**src/rtl/ps2_defs.sv**
```systemverilog
//==============================================================================
// Module : ps2_defs
// Brief  : Shared PS/2 mouse command/response codes and host sequencer encodings.
// Rev    : 1.0 - initial release
//==============================================================================
`default_nettype none

package ps2_defs;

    localparam logic [7:0] CMD_RESET    = 8'hFF;
    localparam logic [7:0] CMD_ENABLE   = 8'hF4;
    localparam logic [7:0] RSP_ACK      = 8'hFA;
    localparam logic [7:0] RSP_RESEND   = 8'hFE;
    localparam logic [7:0] RSP_BAT_OK   = 8'hAA;
    localparam logic [7:0] RSP_BAT_FAIL = 8'hFC;
    localparam logic [7:0] DEV_ID_MOUSE = 8'h00;

    typedef enum logic [3:0] {
        ST_IDLE     = 4'd0,
        ST_SEND_RST = 4'd1,
        ST_ACK_RST  = 4'd2,
        ST_BAT      = 4'd3,
        ST_DEV_ID   = 4'd4,
        ST_SEND_EN  = 4'd5,
        ST_ACK_EN   = 4'd6,
        ST_STREAM   = 4'd7,
        ST_ERR      = 4'd8
    } state_t;

    // Handshake with the serial sender inside the SEND_* states.
    typedef enum logic [1:0] {
        PH_REQ  = 2'd0,
        PH_RISE = 2'd1,
        PH_FALL = 2'd2
    } tx_phase_t;

endpackage

`default_nettype wire

```
**src/rtl/ps2_frame_decode.sv**
```systemverilog
//==============================================================================
// Module : ps2_frame_decode
// Brief  : Combinational 11-bit PS/2 frame check/unpack and 10-bit tx word build.
// Rev    : 1.0 - initial release
//==============================================================================
`default_nettype none

module ps2_frame_decode (
    input  logic [10:0] i_rx_word,
    input  logic [7:0]  i_tx_byte,
    output logic [7:0]  o_rx_byte,
    output logic        o_rx_ok,
    output logic [9:0]  o_tx_bits
);

    // Data travels LSB first, so d0 sits at the high index of the frame.
    always_comb begin
        o_rx_byte = '0;
        o_tx_bits = '0;
        for (int i = 0; i < 8; i++) begin
            o_rx_byte[i]     = i_rx_word[9 - i];
            o_tx_bits[9 - i] = i_tx_byte[i];
        end
        o_tx_bits[1] = ~^i_tx_byte;
        o_tx_bits[0] = 1'b1;
    end

    assign o_rx_ok = ~i_rx_word[10] & i_rx_word[0] & (^i_rx_word[9:1]);

endmodule

`default_nettype wire

```
**src/rtl/ps2_mouse_host_ctrl.sv**
```systemverilog
//==============================================================================
// Module : ps2_mouse_host_ctrl
// Brief  : PS/2 mouse host sequencer: reset/enable init with retries, then
//          3-byte stream packet assembly.
// Rev    : 1.0 - initial release
//==============================================================================
`default_nettype none

module ps2_mouse_host_ctrl
    import ps2_defs::*;
#(
    parameter int ACK_TIMEOUT = 2_000_000,
    parameter int BAT_TIMEOUT = 100_000_000,
    parameter int MAX_RETRY   = 3
) (
    input  logic        ck,
    input  logic        reset,
    input  logic        start,
    input  logic        rx_word_ready,
    input  logic [10:0] rx_word,
    input  logic        tx_busy,
    output logic        tx_send,
    output logic [9:0]  tx_word,
    output logic        ready,
    output logic        error,
    output logic        frame_err,
    output logic        pkt_valid,
    output logic [23:0] pkt
);

    localparam logic [26:0] c_ACK_LIM   = 27'(ACK_TIMEOUT - 1);
    localparam logic [26:0] c_BAT_LIM   = 27'(BAT_TIMEOUT - 1);
    localparam logic [26:0] c_TIMER_MAX = '1;
    localparam logic [2:0]  c_MAX_RETRY = 3'(MAX_RETRY);

    state_t      r_state, w_state_nxt;
    tx_phase_t   r_phase, w_phase_nxt;
    logic [26:0] r_timer, w_timer_nxt;
    logic [1:0]  r_retry, w_retry_nxt;
    logic [1:0]  r_idx, w_idx_nxt;
    logic [7:0]  r_b0, w_b0_nxt;
    logic [7:0]  r_b1, w_b1_nxt;
    logic        r_rdy_d, r_rx_evt;
    logic [10:0] r_rx_word;
    logic        r_tx_send, w_tx_send_nxt;
    logic [9:0]  r_tx_word, w_tx_word_nxt;
    logic        r_ready, w_ready_nxt;
    logic        r_error, w_error_nxt;
    logic        r_frame_err, w_frame_err_nxt;
    logic        r_pkt_valid, w_pkt_valid_nxt;
    logic [23:0] r_pkt, w_pkt_nxt;

    logic [7:0]  w_rx_byte;
    logic        w_rx_ok, w_rx_good, w_rx_bad;
    logic [7:0]  w_cmd;
    logic [9:0]  w_tx_bits;
    logic        w_ack_to, w_bat_to, w_retry_ok;

    assign w_cmd = (r_state == ST_SEND_EN) ? CMD_ENABLE : CMD_RESET;

    ps2_frame_decode u_decode (
        .i_rx_word (r_rx_word),
        .i_tx_byte (w_cmd),
        .o_rx_byte (w_rx_byte),
        .o_rx_ok   (w_rx_ok),
        .o_tx_bits (w_tx_bits)
    );

    assign w_rx_good  = r_rx_evt & w_rx_ok;
    assign w_rx_bad   = r_rx_evt & ~w_rx_ok;
    assign w_ack_to   = (r_timer >= c_ACK_LIM);
    assign w_bat_to   = (r_timer >= c_BAT_LIM);
    assign w_retry_ok = (({1'b0, r_retry} + 3'd1) < c_MAX_RETRY);

    always_comb begin
        w_state_nxt     = r_state;
        w_phase_nxt     = r_phase;
        w_retry_nxt     = r_retry;
        w_idx_nxt       = r_idx;
        w_b0_nxt        = r_b0;
        w_b1_nxt        = r_b1;
        w_tx_send_nxt   = 1'b0;
        w_tx_word_nxt   = r_tx_word;
        w_ready_nxt     = r_ready;
        w_error_nxt     = r_error;
        w_frame_err_nxt = 1'b0;
        w_pkt_valid_nxt = 1'b0;
        w_pkt_nxt       = r_pkt;

        // A start pulse overrides everything, including a byte arriving this cycle.
        if (start) begin
            w_state_nxt = ST_SEND_RST;
            w_phase_nxt = PH_REQ;
            w_retry_nxt = '0;
            w_idx_nxt   = '0;
            w_ready_nxt = 1'b0;
            w_error_nxt = 1'b0;
        end else begin
            w_frame_err_nxt = w_rx_bad;
            case (r_state)
                ST_IDLE, ST_ERR: ;
                ST_SEND_RST, ST_SEND_EN: begin
                    case (r_phase)
                        PH_REQ: begin
                            if (!tx_busy) begin
                                w_tx_send_nxt = 1'b1;
                                w_tx_word_nxt = w_tx_bits;
                                w_phase_nxt   = PH_RISE;
                            end
                        end
                        PH_RISE: if (tx_busy) w_phase_nxt = PH_FALL;
                        PH_FALL: begin
                            if (!tx_busy)
                                w_state_nxt = (r_state == ST_SEND_RST) ? ST_ACK_RST : ST_ACK_EN;
                        end
                        default: w_phase_nxt = PH_REQ;
                    endcase
                end
                ST_ACK_RST, ST_ACK_EN: begin
                    if (w_rx_good && w_rx_byte == RSP_ACK) begin
                        if (r_state == ST_ACK_RST) begin
                            w_state_nxt = ST_BAT;
                        end else begin
                            w_state_nxt = ST_STREAM;
                            w_ready_nxt = 1'b1;
                        end
                    end else if ((w_rx_good && (w_rx_byte == RSP_RESEND || w_rx_byte != RSP_ACK))
                                 || w_ack_to) begin
                        w_retry_nxt = r_retry + 2'd1;
                        if (w_retry_ok)
                            w_state_nxt = (r_state == ST_ACK_RST) ? ST_SEND_RST : ST_SEND_EN;
                        else
                            w_state_nxt = ST_ERR;
                    end
                end
                ST_BAT: begin
                    if (w_rx_good && w_rx_byte == RSP_BAT_OK)
                        w_state_nxt = ST_DEV_ID;
                    else if ((w_rx_good && w_rx_byte == RSP_BAT_FAIL) || w_bat_to)
                        w_state_nxt = ST_ERR;
                end
                ST_DEV_ID: begin
                    if (w_rx_good && w_rx_byte == DEV_ID_MOUSE) begin
                        w_state_nxt = ST_SEND_EN;
                        w_retry_nxt = '0;
                    end else if (w_bat_to) begin
                        w_state_nxt = ST_ERR;
                    end
                end
                ST_STREAM: begin
                    if (w_rx_bad) begin
                        w_idx_nxt = '0;
                    end else if (w_rx_good) begin
                        case (r_idx)
                            2'd0: begin
                                // Bit 3 is always set in a first byte; anything else is a resync.
                                if (w_rx_byte[3]) begin
                                    w_b0_nxt  = w_rx_byte;
                                    w_idx_nxt = 2'd1;
                                end
                            end
                            2'd1: begin
                                w_b1_nxt  = w_rx_byte;
                                w_idx_nxt = 2'd2;
                            end
                            default: begin
                                w_pkt_nxt       = {r_b0, r_b1, w_rx_byte};
                                w_pkt_valid_nxt = 1'b1;
                                w_idx_nxt       = 2'd0;
                            end
                        endcase
                    end
                end
                default: w_state_nxt = ST_IDLE;
            endcase
        end

        if (w_state_nxt != r_state)
            w_phase_nxt = PH_REQ;
        if (w_state_nxt == ST_ERR)
            w_error_nxt = 1'b1;

        if (start || (w_state_nxt != r_state))
            w_timer_nxt = '0;
        else if (r_timer == c_TIMER_MAX)
            w_timer_nxt = r_timer;
        else
            w_timer_nxt = r_timer + 27'd1;
    end

    always_ff @(posedge ck or posedge reset) begin
        if (reset) begin
            r_state     <= ST_IDLE;
            r_phase     <= PH_REQ;
            r_timer     <= '0;
            r_retry     <= '0;
            r_idx       <= '0;
            r_b0        <= '0;
            r_b1        <= '0;
            r_rdy_d     <= 1'b0;
            r_rx_evt    <= 1'b0;
            r_rx_word   <= '0;
            r_tx_send   <= 1'b0;
            r_tx_word   <= '0;
            r_ready     <= 1'b0;
            r_error     <= 1'b0;
            r_frame_err <= 1'b0;
            r_pkt_valid <= 1'b0;
            r_pkt       <= '0;
        end else begin
            r_rdy_d  <= rx_word_ready;
            r_rx_evt <= rx_word_ready & ~r_rdy_d;
            if (rx_word_ready && !r_rdy_d)
                r_rx_word <= rx_word;
            r_state     <= w_state_nxt;
            r_phase     <= w_phase_nxt;
            r_timer     <= w_timer_nxt;
            r_retry     <= w_retry_nxt;
            r_idx       <= w_idx_nxt;
            r_b0        <= w_b0_nxt;
            r_b1        <= w_b1_nxt;
            r_tx_send   <= w_tx_send_nxt;
            r_tx_word   <= w_tx_word_nxt;
            r_ready     <= w_ready_nxt;
            r_error     <= w_error_nxt;
            r_frame_err <= w_frame_err_nxt;
            r_pkt_valid <= w_pkt_valid_nxt;
            r_pkt       <= w_pkt_nxt;
        end
    end

    assign tx_send   = r_tx_send;
    assign tx_word   = r_tx_word;
    assign ready     = r_ready;
    assign error     = r_error;
    assign frame_err = r_frame_err;
    assign pkt_valid = r_pkt_valid;
    assign pkt       = r_pkt;

endmodule

`default_nettype wire

```
**config.mk**
```make
export PLATFORM = ihp-sg13g2
export DESIGN_NAME = ps2_mouse_host_ctrl
export DESIGN_NICKNAME = d
export VERILOG_FILES = /design/src/rtl/ps2_defs.sv /design/src/rtl/ps2_frame_decode.sv /design/src/rtl/ps2_mouse_host_ctrl.sv
export SDC_FILE = /design/constraint.sdc
export NUM_CORES = 1
export LEC_CHECK = 0
export ABC_AREA = 1
export BUFFER_PORTS_ARGS = -buffer_cell sg13g2_buf_1
export CAP_MARGIN = 20
export CORE_MARGIN = 20
export CORE_UTILIZATION = 45
export CTS_CLUSTER_SIZE = 4
export DETAILED_ROUTE_END_ITERATION = 8
export HOLD_SLACK_MARGIN = 0.05
export PLACE_DENSITY = 0.75
export SLEW_MARGIN = 20
export SYNTH_ARGS = -nofsm -noshare
export SYNTH_HDL_FRONTEND = slang
export SYNTH_SLANG_ARGS = --single-unit
```
**constraint.sdc**
```tcl
create_clock -name ck -period 6.1 [get_ports ck]
set_input_delay 0.305 -clock ck [delete_from_list [all_inputs] [get_ports ck]]
set_output_delay 0.305 -clock ck [all_outputs]
set_load 0.1 [all_outputs]
```
### After elaboration in Yosys (flattened, before gate mapping)

Cells that the tools add are included.

* flip-flop bits (word level): 105
* input bits: 16
* logic and storage cells: 149

* $add $sub $neg: 3
* magnitude comparators: 3
* equal/unequal tests: 28
* muxes and demuxes: 50
* bitwise gates (word level): 12
* reductions and logical operators: 36

Operators by type and width (number)
* 27-bit 2-to-1 mux: 2
* 4-bit 2-to-1 mux: 11
* 8-bit equality test, second input constant: 4
* 2-bit 2-to-1 mux: 14
* 27-bit by 1-bit adder with 27-bit output, second input constant: 1
* 27-bit equality test, second input constant: 1
* 27-bit by 21-bit >= comparator with 1-bit output, second input constant: 1
* 27-bit >= comparator, second input constant: 1
* 4-bit one-hot mux with 5 select lines: 1
* 4-bit by 3-bit equality test with 1-bit output, second input constant: 4
* 1-bit 2-to-1 mux: 16
* 3-bit inequality test, second input constant: 4
* 4-bit inequality test, second input constant: 3
* 4-bit AND reduction: 3
* 5-bit AND reduction: 2
* 3-bit 2-to-1 mux: 3
* 3-bit nonzero test: 3
* 9-bit parity: 1
* 4-bit by 2-bit equality test with 1-bit output, second input constant: 2
* 4-bit equality test, second input constant: 2
* 8-bit logical NOT: 1
* 8-bit inequality test, second input constant: 1
* 2-bit one-hot mux with 2 select lines: 2
* 2-bit nonzero test: 4
* 21 further kinds: 45

### Longest topological paths before layout

Gate-level depths: netlist of run 1.

* depth in word-level cells: 13
* depth in mapped cells: 22
* depth with buffers taken out: 20

### Hierarchy

From an unflattened synthesis of run 1, not the netlist that was laid out.

* cells, all modules: 536
* area total of the unflattened synthesis: 9378.5 sq um

Modules (own cells, without submodules)
* ps2_mouse_host_ctrl: instances 1, cells each 490, area each 8937.6 sq um, seq. area each 5143.8 sq um
* ps2_frame_decode: instances 1, cells each 46, area each 440.9 sq um, seq. area each 0.0 sq um

### Least setup slack after synthesis of run 1

OpenSTA, ideal clock, no wires.

* path type: flip-flop to flip-flop
* start point: reg r_rx_word[2]
* end point: reg r_timer[13]
* data arrival time: 1.396 ns
* data required time: 5.982 ns
* slack: 4.586 ns
* cell stages (with the launch flop): 20
* path buffers: 2
* period minus slack after synthesis: 1.514 ns
* path through: dfrbpq_1 > inv_4 > nand2_2 > nand2_1 > nand2_2 > nand2_1 > nand2b_2 > nand2_1 > nand2_2 > nor2b_2 > nand3_1 > nand2_2 > nand3_1 > nand3_1 > nand3_1 > nand2_1 > nand2_2 > buf_8 > buf_16 > nor2b_2

* longest elaborated chain between the ends: 12
* elaborated cells on any way between the ends: 28
* classes of those cells: eq/ne (7); mux (8); bitwise (2); reduce/logical (11)

Ends and longest elaborated chain
* from (decl): line ps2_mouse_host_ctrl.sv:44 `logic [10:0] r_rx_word;`
* from (signal assigned): line ps2_mouse_host_ctrl.sv:214 `r_rx_word <= rx_word;`
* 9-bit parity: line ps2_frame_decode.sv:28 `assign o_rx_ok = ~i_rx_word[10] & i_rx_word[0] & (^i_rx_word[9:1]);`
* 1-bit AND: line ps2_frame_decode.sv:28
* 1-bit AND: line ps2_mouse_host_ctrl.sv:69 `assign w_rx_good = r_rx_evt & w_rx_ok;`
* 1-bit logical AND (on tied branches): line ps2_mouse_host_ctrl.sv:127, ps2_mouse_host_ctrl.sv:139
* 1-bit logical OR (on tied branches): line ps2_mouse_host_ctrl.sv:128, ps2_mouse_host_ctrl.sv:139
* 4-bit 2-to-1 mux (on tied branches): line ps2_mouse_host_ctrl.sv:127, ps2_mouse_host_ctrl.sv:139
* 4-bit 2-to-1 mux (on tied branches): line ps2_mouse_host_ctrl.sv:120, ps2_mouse_host_ctrl.sv:137
* 4-bit one-hot mux with 5 select lines *: line ps2_mouse_host_ctrl.sv:100 `case (r_state)`
* 4-bit 2-to-1 mux *: line ps2_mouse_host_ctrl.sv:91 `if (start) begin`
* 4-bit inequality test *: line ps2_mouse_host_ctrl.sv:183 `if (start || (w_state_nxt != r_state))`
* 1-bit logical OR *: line ps2_mouse_host_ctrl.sv:183
* 2-bit inequality test (no source line) / 27-bit 2-to-1 mux (equally long branches)
* to (signal assigned): line ps2_mouse_host_ctrl.sv:217 `r_timer <= w_timer_nxt;`
* to (decl): line ps2_mouse_host_ctrl.sv:38 `logic [26:0] r_timer, w_timer_nxt;`

Every way passes the cells marked *; elsewhere a longest branch is shown, timed or not.
A chain may end at the register's enable or synchronous reset.

### Final worst setup path of run 1

* start point: reg r_timer[1]
* end point: reg r_timer[8]

* longest elaborated chain between the ends: 9
* elaborated cells on any way between the ends: 19
* classes of those cells: add/sub (1); order compare (2); eq/ne (3); mux (10); reduce/logical (3)

Ends and longest elaborated chain
* 27-bit by 21-bit >= comparator with 1-bit output / 27-bit >= comparator (equally long branches): line ps2_mouse_host_ctrl.sv:71, ps2_mouse_host_ctrl.sv:72
* 1-bit logical OR (on tied branches): line ps2_mouse_host_ctrl.sv:128, ps2_mouse_host_ctrl.sv:139
* 4-bit 2-to-1 mux (on tied branches): line ps2_mouse_host_ctrl.sv:127, ps2_mouse_host_ctrl.sv:139
* 4-bit 2-to-1 mux (on tied branches): line ps2_mouse_host_ctrl.sv:120, ps2_mouse_host_ctrl.sv:137
* 4-bit one-hot mux with 5 select lines *: line ps2_mouse_host_ctrl.sv:100
* 4-bit 2-to-1 mux *: line ps2_mouse_host_ctrl.sv:91
* via w_state_nxt[0]: line ps2_mouse_host_ctrl.sv:36 `state_t r_state, w_state_nxt;`
* 4-bit inequality test *: line ps2_mouse_host_ctrl.sv:183
* 1-bit logical OR *: line ps2_mouse_host_ctrl.sv:183
* 2-bit inequality test (no source line) / 27-bit 2-to-1 mux (equally long branches)

The timed path passes the listed nets; every way through them passes the cells marked *. The select of a mux whose other input is x is not followed.

==> results.py, run 1 <==
metrics = {
    "timing": {
        "final_period_minus_worst_setup_slack_ps": 2014,
        "hold_viol_final": 0,
        "slew_viol_final": 0,
        "final_critical_path_setup_slack_ps": 4086,
        "setup_violations": 0,
        "grt_setup_unrepaired": "false",
        "measured_slew_at_the_worst_slew_check_pin_ps": 434.4,
        "setup_total_negative_slack_ps": 0,
        "drv_fanout": 1,
        "max_freq_mhz": 496.6,
        "final_worst_path_cycle_share_pct": 33.01,
        "finClkSkew_ps": 5.434,
        "slew-limit-headroom_pct": 82.68,
    },
    "die": {
        "die_area_um2": 31880,
        "boundaryPins": 55,
        "placementRows": 35,
        "initial_utilization_pct": 47.23,
        "die_y_um": 178.6,
        "coreArea_um2": 18290,
        "tap_cell_count": 0,
        "floorplan.die.width_um": 178.6,
    },
    "global_route": {
        "number_of_antenna_violations_at_the_first_check_in_global_routing": 0,
        "wire_length_of_the_first_global_routing_pass_um": 23140,
        "grt_util_all_layers_pct": 6.281,
        "overflow": 0,
        "grt_max_degree": 17,
        "vias_in_the_first_global_route": 3723,
    },
    "yosys": {
        "average_size_of_a_mapped_cell_um2": 16.71,
        "ys_top_cells_by_area": "sg13g2_dfrbpq_1 55%, sg13g2_nand2_1 6.3%, sg13g2_o21ai_1 4.5%",
        "mappedNetlistArea_um2": 8638,
        "seq_area_frac_synth_pct": 55.01,
        "synth.net_count": 533,
        "cell_count_after_synthesis": 517,
        "synth_top_cell_by_area": "sg13g2_dfrbpq_1",
        "ys_seq_elements": 97,
        "yosysUniqueCellTypes": 33,
        "synth_largest_type_area_fraction_pct": 55.01,
        "ys.warnings.count": 1,
    },
    "hold_path": {
        "timing.hold.worst.class": "in2reg",
    },
    "critical_path": {
        "critical_path.endpoint_type": "register",
        "crit_chain": "nand2_1 > nor2b_2 > nand4_1 > nand2_1 > nand2_1 > nand2_1 > nand2_1 > nand2_1 > nand2_2 > nand2_2 > nand2b_1 > nand2_2 > nor2_2 > nand2_1 > nand2_1 > nand2_1 > nand2_2 > buf_1 > buf_1 > nor2b_1",
        "slowest_stage": "sg13g2_dfrbpq_1",
        "worstSetupStartpointType": "register",
        "cpLargestDelayFamily": "simple AND/OR/NAND/NOR gates",
        "critical_path.n_buffers_inverters": 2,
        "worstPathMaxFanout": 8,
        "worst-setup-path-type": "reg2reg",
        "worstPathRequired_ps": 6310,
        "critPathMaxStageDelay_ps": 210,
        "critical_path.most_common_cell": "sg13g2_nand2_1",
        "worst_ep_arrival_time_ps": 2230,
    },
    "layout": {
        "num_antenna_cells": 0,
        "syn_to_final_growth_pct": 9.305,
        "register_cell_area_after_layout_um2": 4752,
        "layout-drive-gt1-share_pct": 9.539,
        "final.fill_count": 1026,
        "nets": 611,
        "multi_input_comb_area_um2": 3250,
        "finalCoreUtilization_pct": 51.63,
    },
    "placement": {
        "place_worst_setup_slack_ps": 4119,
        "gp_congestion": 0.5241,
        "dpl.hpwl_um": 10990,
        "port-buffer-count": 54,
    },
    "outcome": {
        "status": "finished with violations",
        "failed_checks": "fanout limit",
    },
    "drt": {
        "avgViaCountPerCell": 5.934,
        "firstDrtPassIters": 4,
        "dr.first_iter.drc_count": 171,
        "detailroute.via_count": 3608,
        "ant_nets": 0,
        "routed_wire_length_per_instance_um": 23.24,
        "wl_metal2_um": 7632,
        "drcViolationCount": 0,
        "wirelength_um": 14130,
        "metal4_wirelength_um": 249,
        "route.metal3.wl_um": 6247,
    },
    "clock_tree": {
        "cts.repair.resized": 0,
        "insertion_delay_ps": 340,
        "cts_made_buffers": 17,
        "cts_buffer_depth": 2,
        "clock_tree.root_cell": "sg13g2_buf_4",
        "clkSinkCount": 97,
        "cts_htree_levels": 4,
        "clk_pin_slew_ps": 40,
        "tritoncts": "built",
    },
    "run": {
        "max-cap-violations": 0,
    },
    "power": {
        "p_leak_nw": 599.4,
        "cellPowerDensity_nw_per_um2": 143.8,
        "max-vdd-ir-drop_mv": 1.552,
    },
}
==> area by class of cell <==
cell class                 instances  share of cell area [%]
clock buffer                      17                   4.151
clock inverter                    15                  0.8647
inverter                          61                   3.689
multi-input combinational        334                   34.42
sequential                        97                   50.33
timing repair buffer              84                   6.553
==> worst paths after layout <==
kind	to	cells after the start	from	slack, ps
max	r_timer[8]	20	r_timer[1]	4090
min	r_rx_word[5]	3	rx_word[5]	120
max reg2reg	r_timer[8]	20	r_timer[1]	4090
min reg2reg	r_b0[5]	2	r_b0[5]	290
max in group asynchronous	r_state[1]	6	reset	4870
min in group asynchronous	r_b0[2]	2	reset	240
==> cell usage in the layout, fill, tap and decap left out, drive strengths merged <==
master,count
dfrbpq,97
nand3b,1
o21ai,43
a22oi,2
a21oi,24
a221oi,1
nand4,12
and2,4
or2,2
xnor2,14
xor2,5
nor3,8
nand2b,5
nor2,35
nand3,23
dlygate4sd3,1
mux2,17
buf,100
a21o,1
nor4,9
nand2,91
inv,76
nor2b,37
==> kinds of logic after synthesis <==
family | Yosys count | share of synthesized area (%)
AOI/OAI and AO/OA | 71 | 7.603
xor gates and xnor gates | 19 | 3.193
DFF | 97 | 55.01
muxes | 17 | 3.571
and+or+nand+nor | 227 | 23.25
buffers and inverters | 86 | 7.372
==> routing by layer <==
| metal | GRT usage [%] | share of wire [%] |
|---|---|---|
| Metal5 | 0 | 0 |
| Metal4 | 0.04295 | 1.8 |
| Metal3 | 9.992 | 44 |
| Metal2 | 15.73 | 54 |
==> state kept, by name, summed over array words and instances, names as in the netlist, 4 cells and up <==
signal,flops
pkt,24
r_b0,8
r_b1,8
r_rx_word,11
r_state,4
r_timer,27
==> cell usage after synthesis <==
cell,count
sg13g2_dfrbpq_1,97
sg13g2_nand2_1,75
sg13g2_inv_1,56
sg13g2_o21ai_1,43
sg13g2_nor2_1,30
sg13g2_a21oi_1,24
sg13g2_nor2b_1,24
sg13g2_nand3_1,23
sg13g2_mux2_1,17
sg13g2_nand2_2,16
sg13g2_xnor2_1,14
sg13g2_nor2b_2,13
sg13g2_nand4_1,12
sg13g2_buf_1,11
sg13g2_nor4_1,9
sg13g2_buf_2,8
sg13g2_nor3_1,7
sg13g2_nor2_2,5
sg13g2_xor2_1,5
sg13g2_and2_1,4
sg13g2_nand2b_1,4
sg13g2_buf_4,3
sg13g2_inv_2,3
sg13g2_a22oi_1,2
sg13g2_buf_8,2
sg13g2_inv_4,2
sg13g2_or2_1,2
sg13g2_a21o_1,1
sg13g2_a221oi_1,1
sg13g2_buf_16,1
sg13g2_nand2b_2,1
sg13g2_nand3b_1,1
sg13g2_nor3_2,1
==> what timing repair did <==
| item | in CTS | in global routing |
|---|---|---|
| setup buffers | 0 | 0 |
| hold buffers | 1 | 0 |
| hold endpoints to repair | 1 | 0 |
==> tightest hold or removal path: stages <==
cell and delay, ps:
sg13g2_buf_1 50, sg13g2_nand2_1 40, sg13g2_o21ai_1 40
==> per-stage QoR <==
step | instances | hold WS, ps | total power (W) | instance area (um^2)
after floorplan | 517 | 266.6 | 0.0009876 | 8638
after global placement | 575 | 274.4 | 0.0009974 | 8952
after detailed placement | 575 | 281.5 | 0.001001 | 8952
after CTS | 608 | 105.6 | 0.001366 | 9442
after global routing | 608 | 102.2 | 0.001401 | 9442
final | 608 | 124.1 | 0.001358 | 9442
==> report_power, final <==
part	switching, W	internal, W	total, W
Sequential	0.0000127	0.000884	0.000897
Combinational	0.0000616	0.0000339	0.0000956
Clock	0.000159	0.000205	0.000365
Total	0.000234	0.00112	0.00136
No activity file was read; power rests on OpenSTA's default activity.
==> run 2: changes to the inputs <==
==> constraint.sdc (replaced) <==
create_clock -name ck -period 2.1 [get_ports ck]
set_input_delay 0.105 -clock ck [delete_from_list [all_inputs] [get_ports ck]]
set_output_delay 0.105 -clock ck [all_outputs]
set_load 0.1 [all_outputs]
==> results.py, run 2 (same netlist as run 1, synthesis figures left out) <==
metrics = {
    "outcome": {
        "status": "finished with violations",
        "failed_checks": "fanout limit",
    },
    "die": {
        "floorplan.die.width_um": 178.6,
        "initial_utilization_pct": 47.23,
        "boundaryPins": 55,
        "coreArea_um2": 18290,
        "die_y_um": 178.6,
        "tap_cell_count": 0,
        "die_area_um2": 31880,
        "placementRows": 35,
    },
    "critical_path": {
        "crit_chain": "inv_4 > nand2_2 > nand2_1 > nand2_2 > nand2_1 > nand2b_2 > nand2_1 > nand2_2 > inv_1 > nor3_2 > nand2_1 > nand2_1 > nor2_1 > nor2b_1 > nand3_1 > nand3_1 > nand2_1 > nand2_2 > buf_1 > nor2b_1",
        "critical_path.startpoint": "r_rx_word[2]",
        "critical_path.n_buffers_inverters": 3,
        "critical_path.endpoint_type": "register",
        "critPathMaxStageDelay_ps": 230,
        "cpLargestDelayFamily": "simple AND/OR/NAND/NOR gates",
        "worstSetupStartpointType": "register",
        "slowest_stage": "sg13g2_dfrbpq_1",
        "worstPathMaxFanout": 8,
        "worstPathRequired_ps": 2320,
        "critical_path.most_common_cell": "sg13g2_nand2_1",
        "worst_r2r_startpoint": "r_rx_word[2]",
        "worst_ep_arrival_time_ps": 2020,
        "worst-setup-path-type": "reg2reg",
    },
    "clock_tree": {
        "clkSinkCount": 97,
        "cts_made_buffers": 17,
        "insertion_delay_ps": 340,
        "cts_htree_levels": 4,
        "number_of_buffers_added_for_setup_after_cts": 0,
        "clk_pin_slew_ps": 40,
        "cts_buffer_depth": 2,
        "clock_tree.root_cell": "sg13g2_buf_4",
        "tritoncts": "built",
    },
    "global_route": {
        "grt_util_all_layers_pct": 6.522,
        "grt_max_degree": 17,
        "number_of_antenna_violations_at_the_first_check_in_global_routing": 0,
        "wire_length_of_the_first_global_routing_pass_um": 23850,
        "vias_in_the_first_global_route": 3782,
        "overflow": 0,
    },
    "placement": {
        "gp_congestion": 0.5250,
        "dpl.hpwl_um": 11050,
        "placed_area_um2": 9012,
        "place_worst_setup_slack_ps": 159.3,
        "port-buffer-count": 54,
    },
    "layout": {
        "syn_to_final_growth_pct": 12.62,
        "layout-drive-gt1-share_pct": 9.873,
        "postLayoutCellArea_um2": 9729,
        "top_reg_by_flops": "r_timer",
        "nets": 631,
        "final.fill_count": 1007,
        "layout_commonest_cell": "sg13g2_dfrbpq_1",
        "final_cell_mix": "97 x sg13g2_dfrbpq_1, 88 x sg13g2_buf_1, 74 x sg13g2_nand2_1",
        "num_antenna_cells": 0,
        "largest_register_ffs": 27,
    },
    "power": {
        "p_leak_nw": 586.9,
        "cellPowerDensity_nw_per_um2": 409.0,
        "max-vdd-ir-drop_mv": 5.072,
        "p_total_w": 0.003979,
    },
    "drt": {
        "avgViaCountPerCell": 5.841,
        "dr.first_iter.drc_count": 195,
        "drcViolationCount": 0,
        "firstDrtPassIters": 4,
        "routed_wire_length_per_instance_um": 23.33,
        "wirelength_um": 14650,
        "detailroute.via_count": 3668,
        "ant_nets": 0,
    },
    "timing": {
        "slew_viol_final": 0,
        "final_critical_path_setup_slack_ps": 294.1,
        "setup_total_negative_slack_ps": 0,
        "final_worst_path_cycle_share_pct": 86.00,
        "final_period_minus_worst_setup_slack_ps": 1806,
        "grt_setup_unrepaired": "false",
        "setup_violations": 0,
        "hold_ws_ps": 94.89,
        "finClkSkew_ps": 6.784,
        "measured_slew_at_the_worst_slew_check_pin_ps": 451.2,
        "max_freq_mhz": 553.7,
        "drv_fanout": 1,
        "hold_viol_final": 0,
        "slew-limit-headroom_pct": 82.01,
    },
    "run": {
        "max-cap-violations": 0,
    },
    "hold_path": {
        "timing.hold.worst.class": "in2async",
    },
}
[run 2: worst paths after layout]
kind / endpoint / slack (ps) / depth (start not counted)
max: r_timer[8] / 290 / 20
min: pkt[21] / 90 / 2
max reg2reg: r_timer[8] / 290 / 20
min reg2reg: pkt[3] / 290 / 2
max in group asynchronous: r_timer[22] / 1330 / 5
min in group ck: tx_word[8] / 150 / 4
[run 2: final cells by class]
cell class	count	area [um^2]	share of cell area, %
clock buffers	17	391.9	4.028
clock inverters	15	81.65	0.8392
inverters	61	348.4	3.581
multi-input cells	334	3264	33.55
flip-flops and latches	97	4752	48.84
repair buffers	104	890.9	9.157
[run 2: metrics by stage]
step / utilization [%] / std cells
final: 53.19 / 628
after global routing: 53.19 / 628
after CTS: 53.12 / 628
after detailed placement: 49.28 / 582
after global placement: 49.28 / 582
after floorplan: - / 517
[run 2: report_power, final]
| part | switching [W] | internal [W] |
|---|---|---|
| Clock | 0.000477 | 0.000597 |
| Sequential | 0.0000379 | 0.00257 |
| Combinational | 0.000184 | 0.000115 |
| Total | 0.000699 | 0.00328 |
[run 2: routing by layer]
metal / routed length (um) / vias to the layer above / global-route usage, %
Metal1: - / 1953 / -
Metal2: 8033 / 1624 / 17.05
Metal3: 6234 / 91 / 9.860
Metal4: 386 / 0 / 0
Metal5: 0 / - / 0
[run 2: timing repair]
action / in CTS / in global routing
endpoints found under the hold margin: 14 / 0
hold buffers: 14 / 0
setup endpoints to repair: 0 / 6
resized for setup: 0 / 2
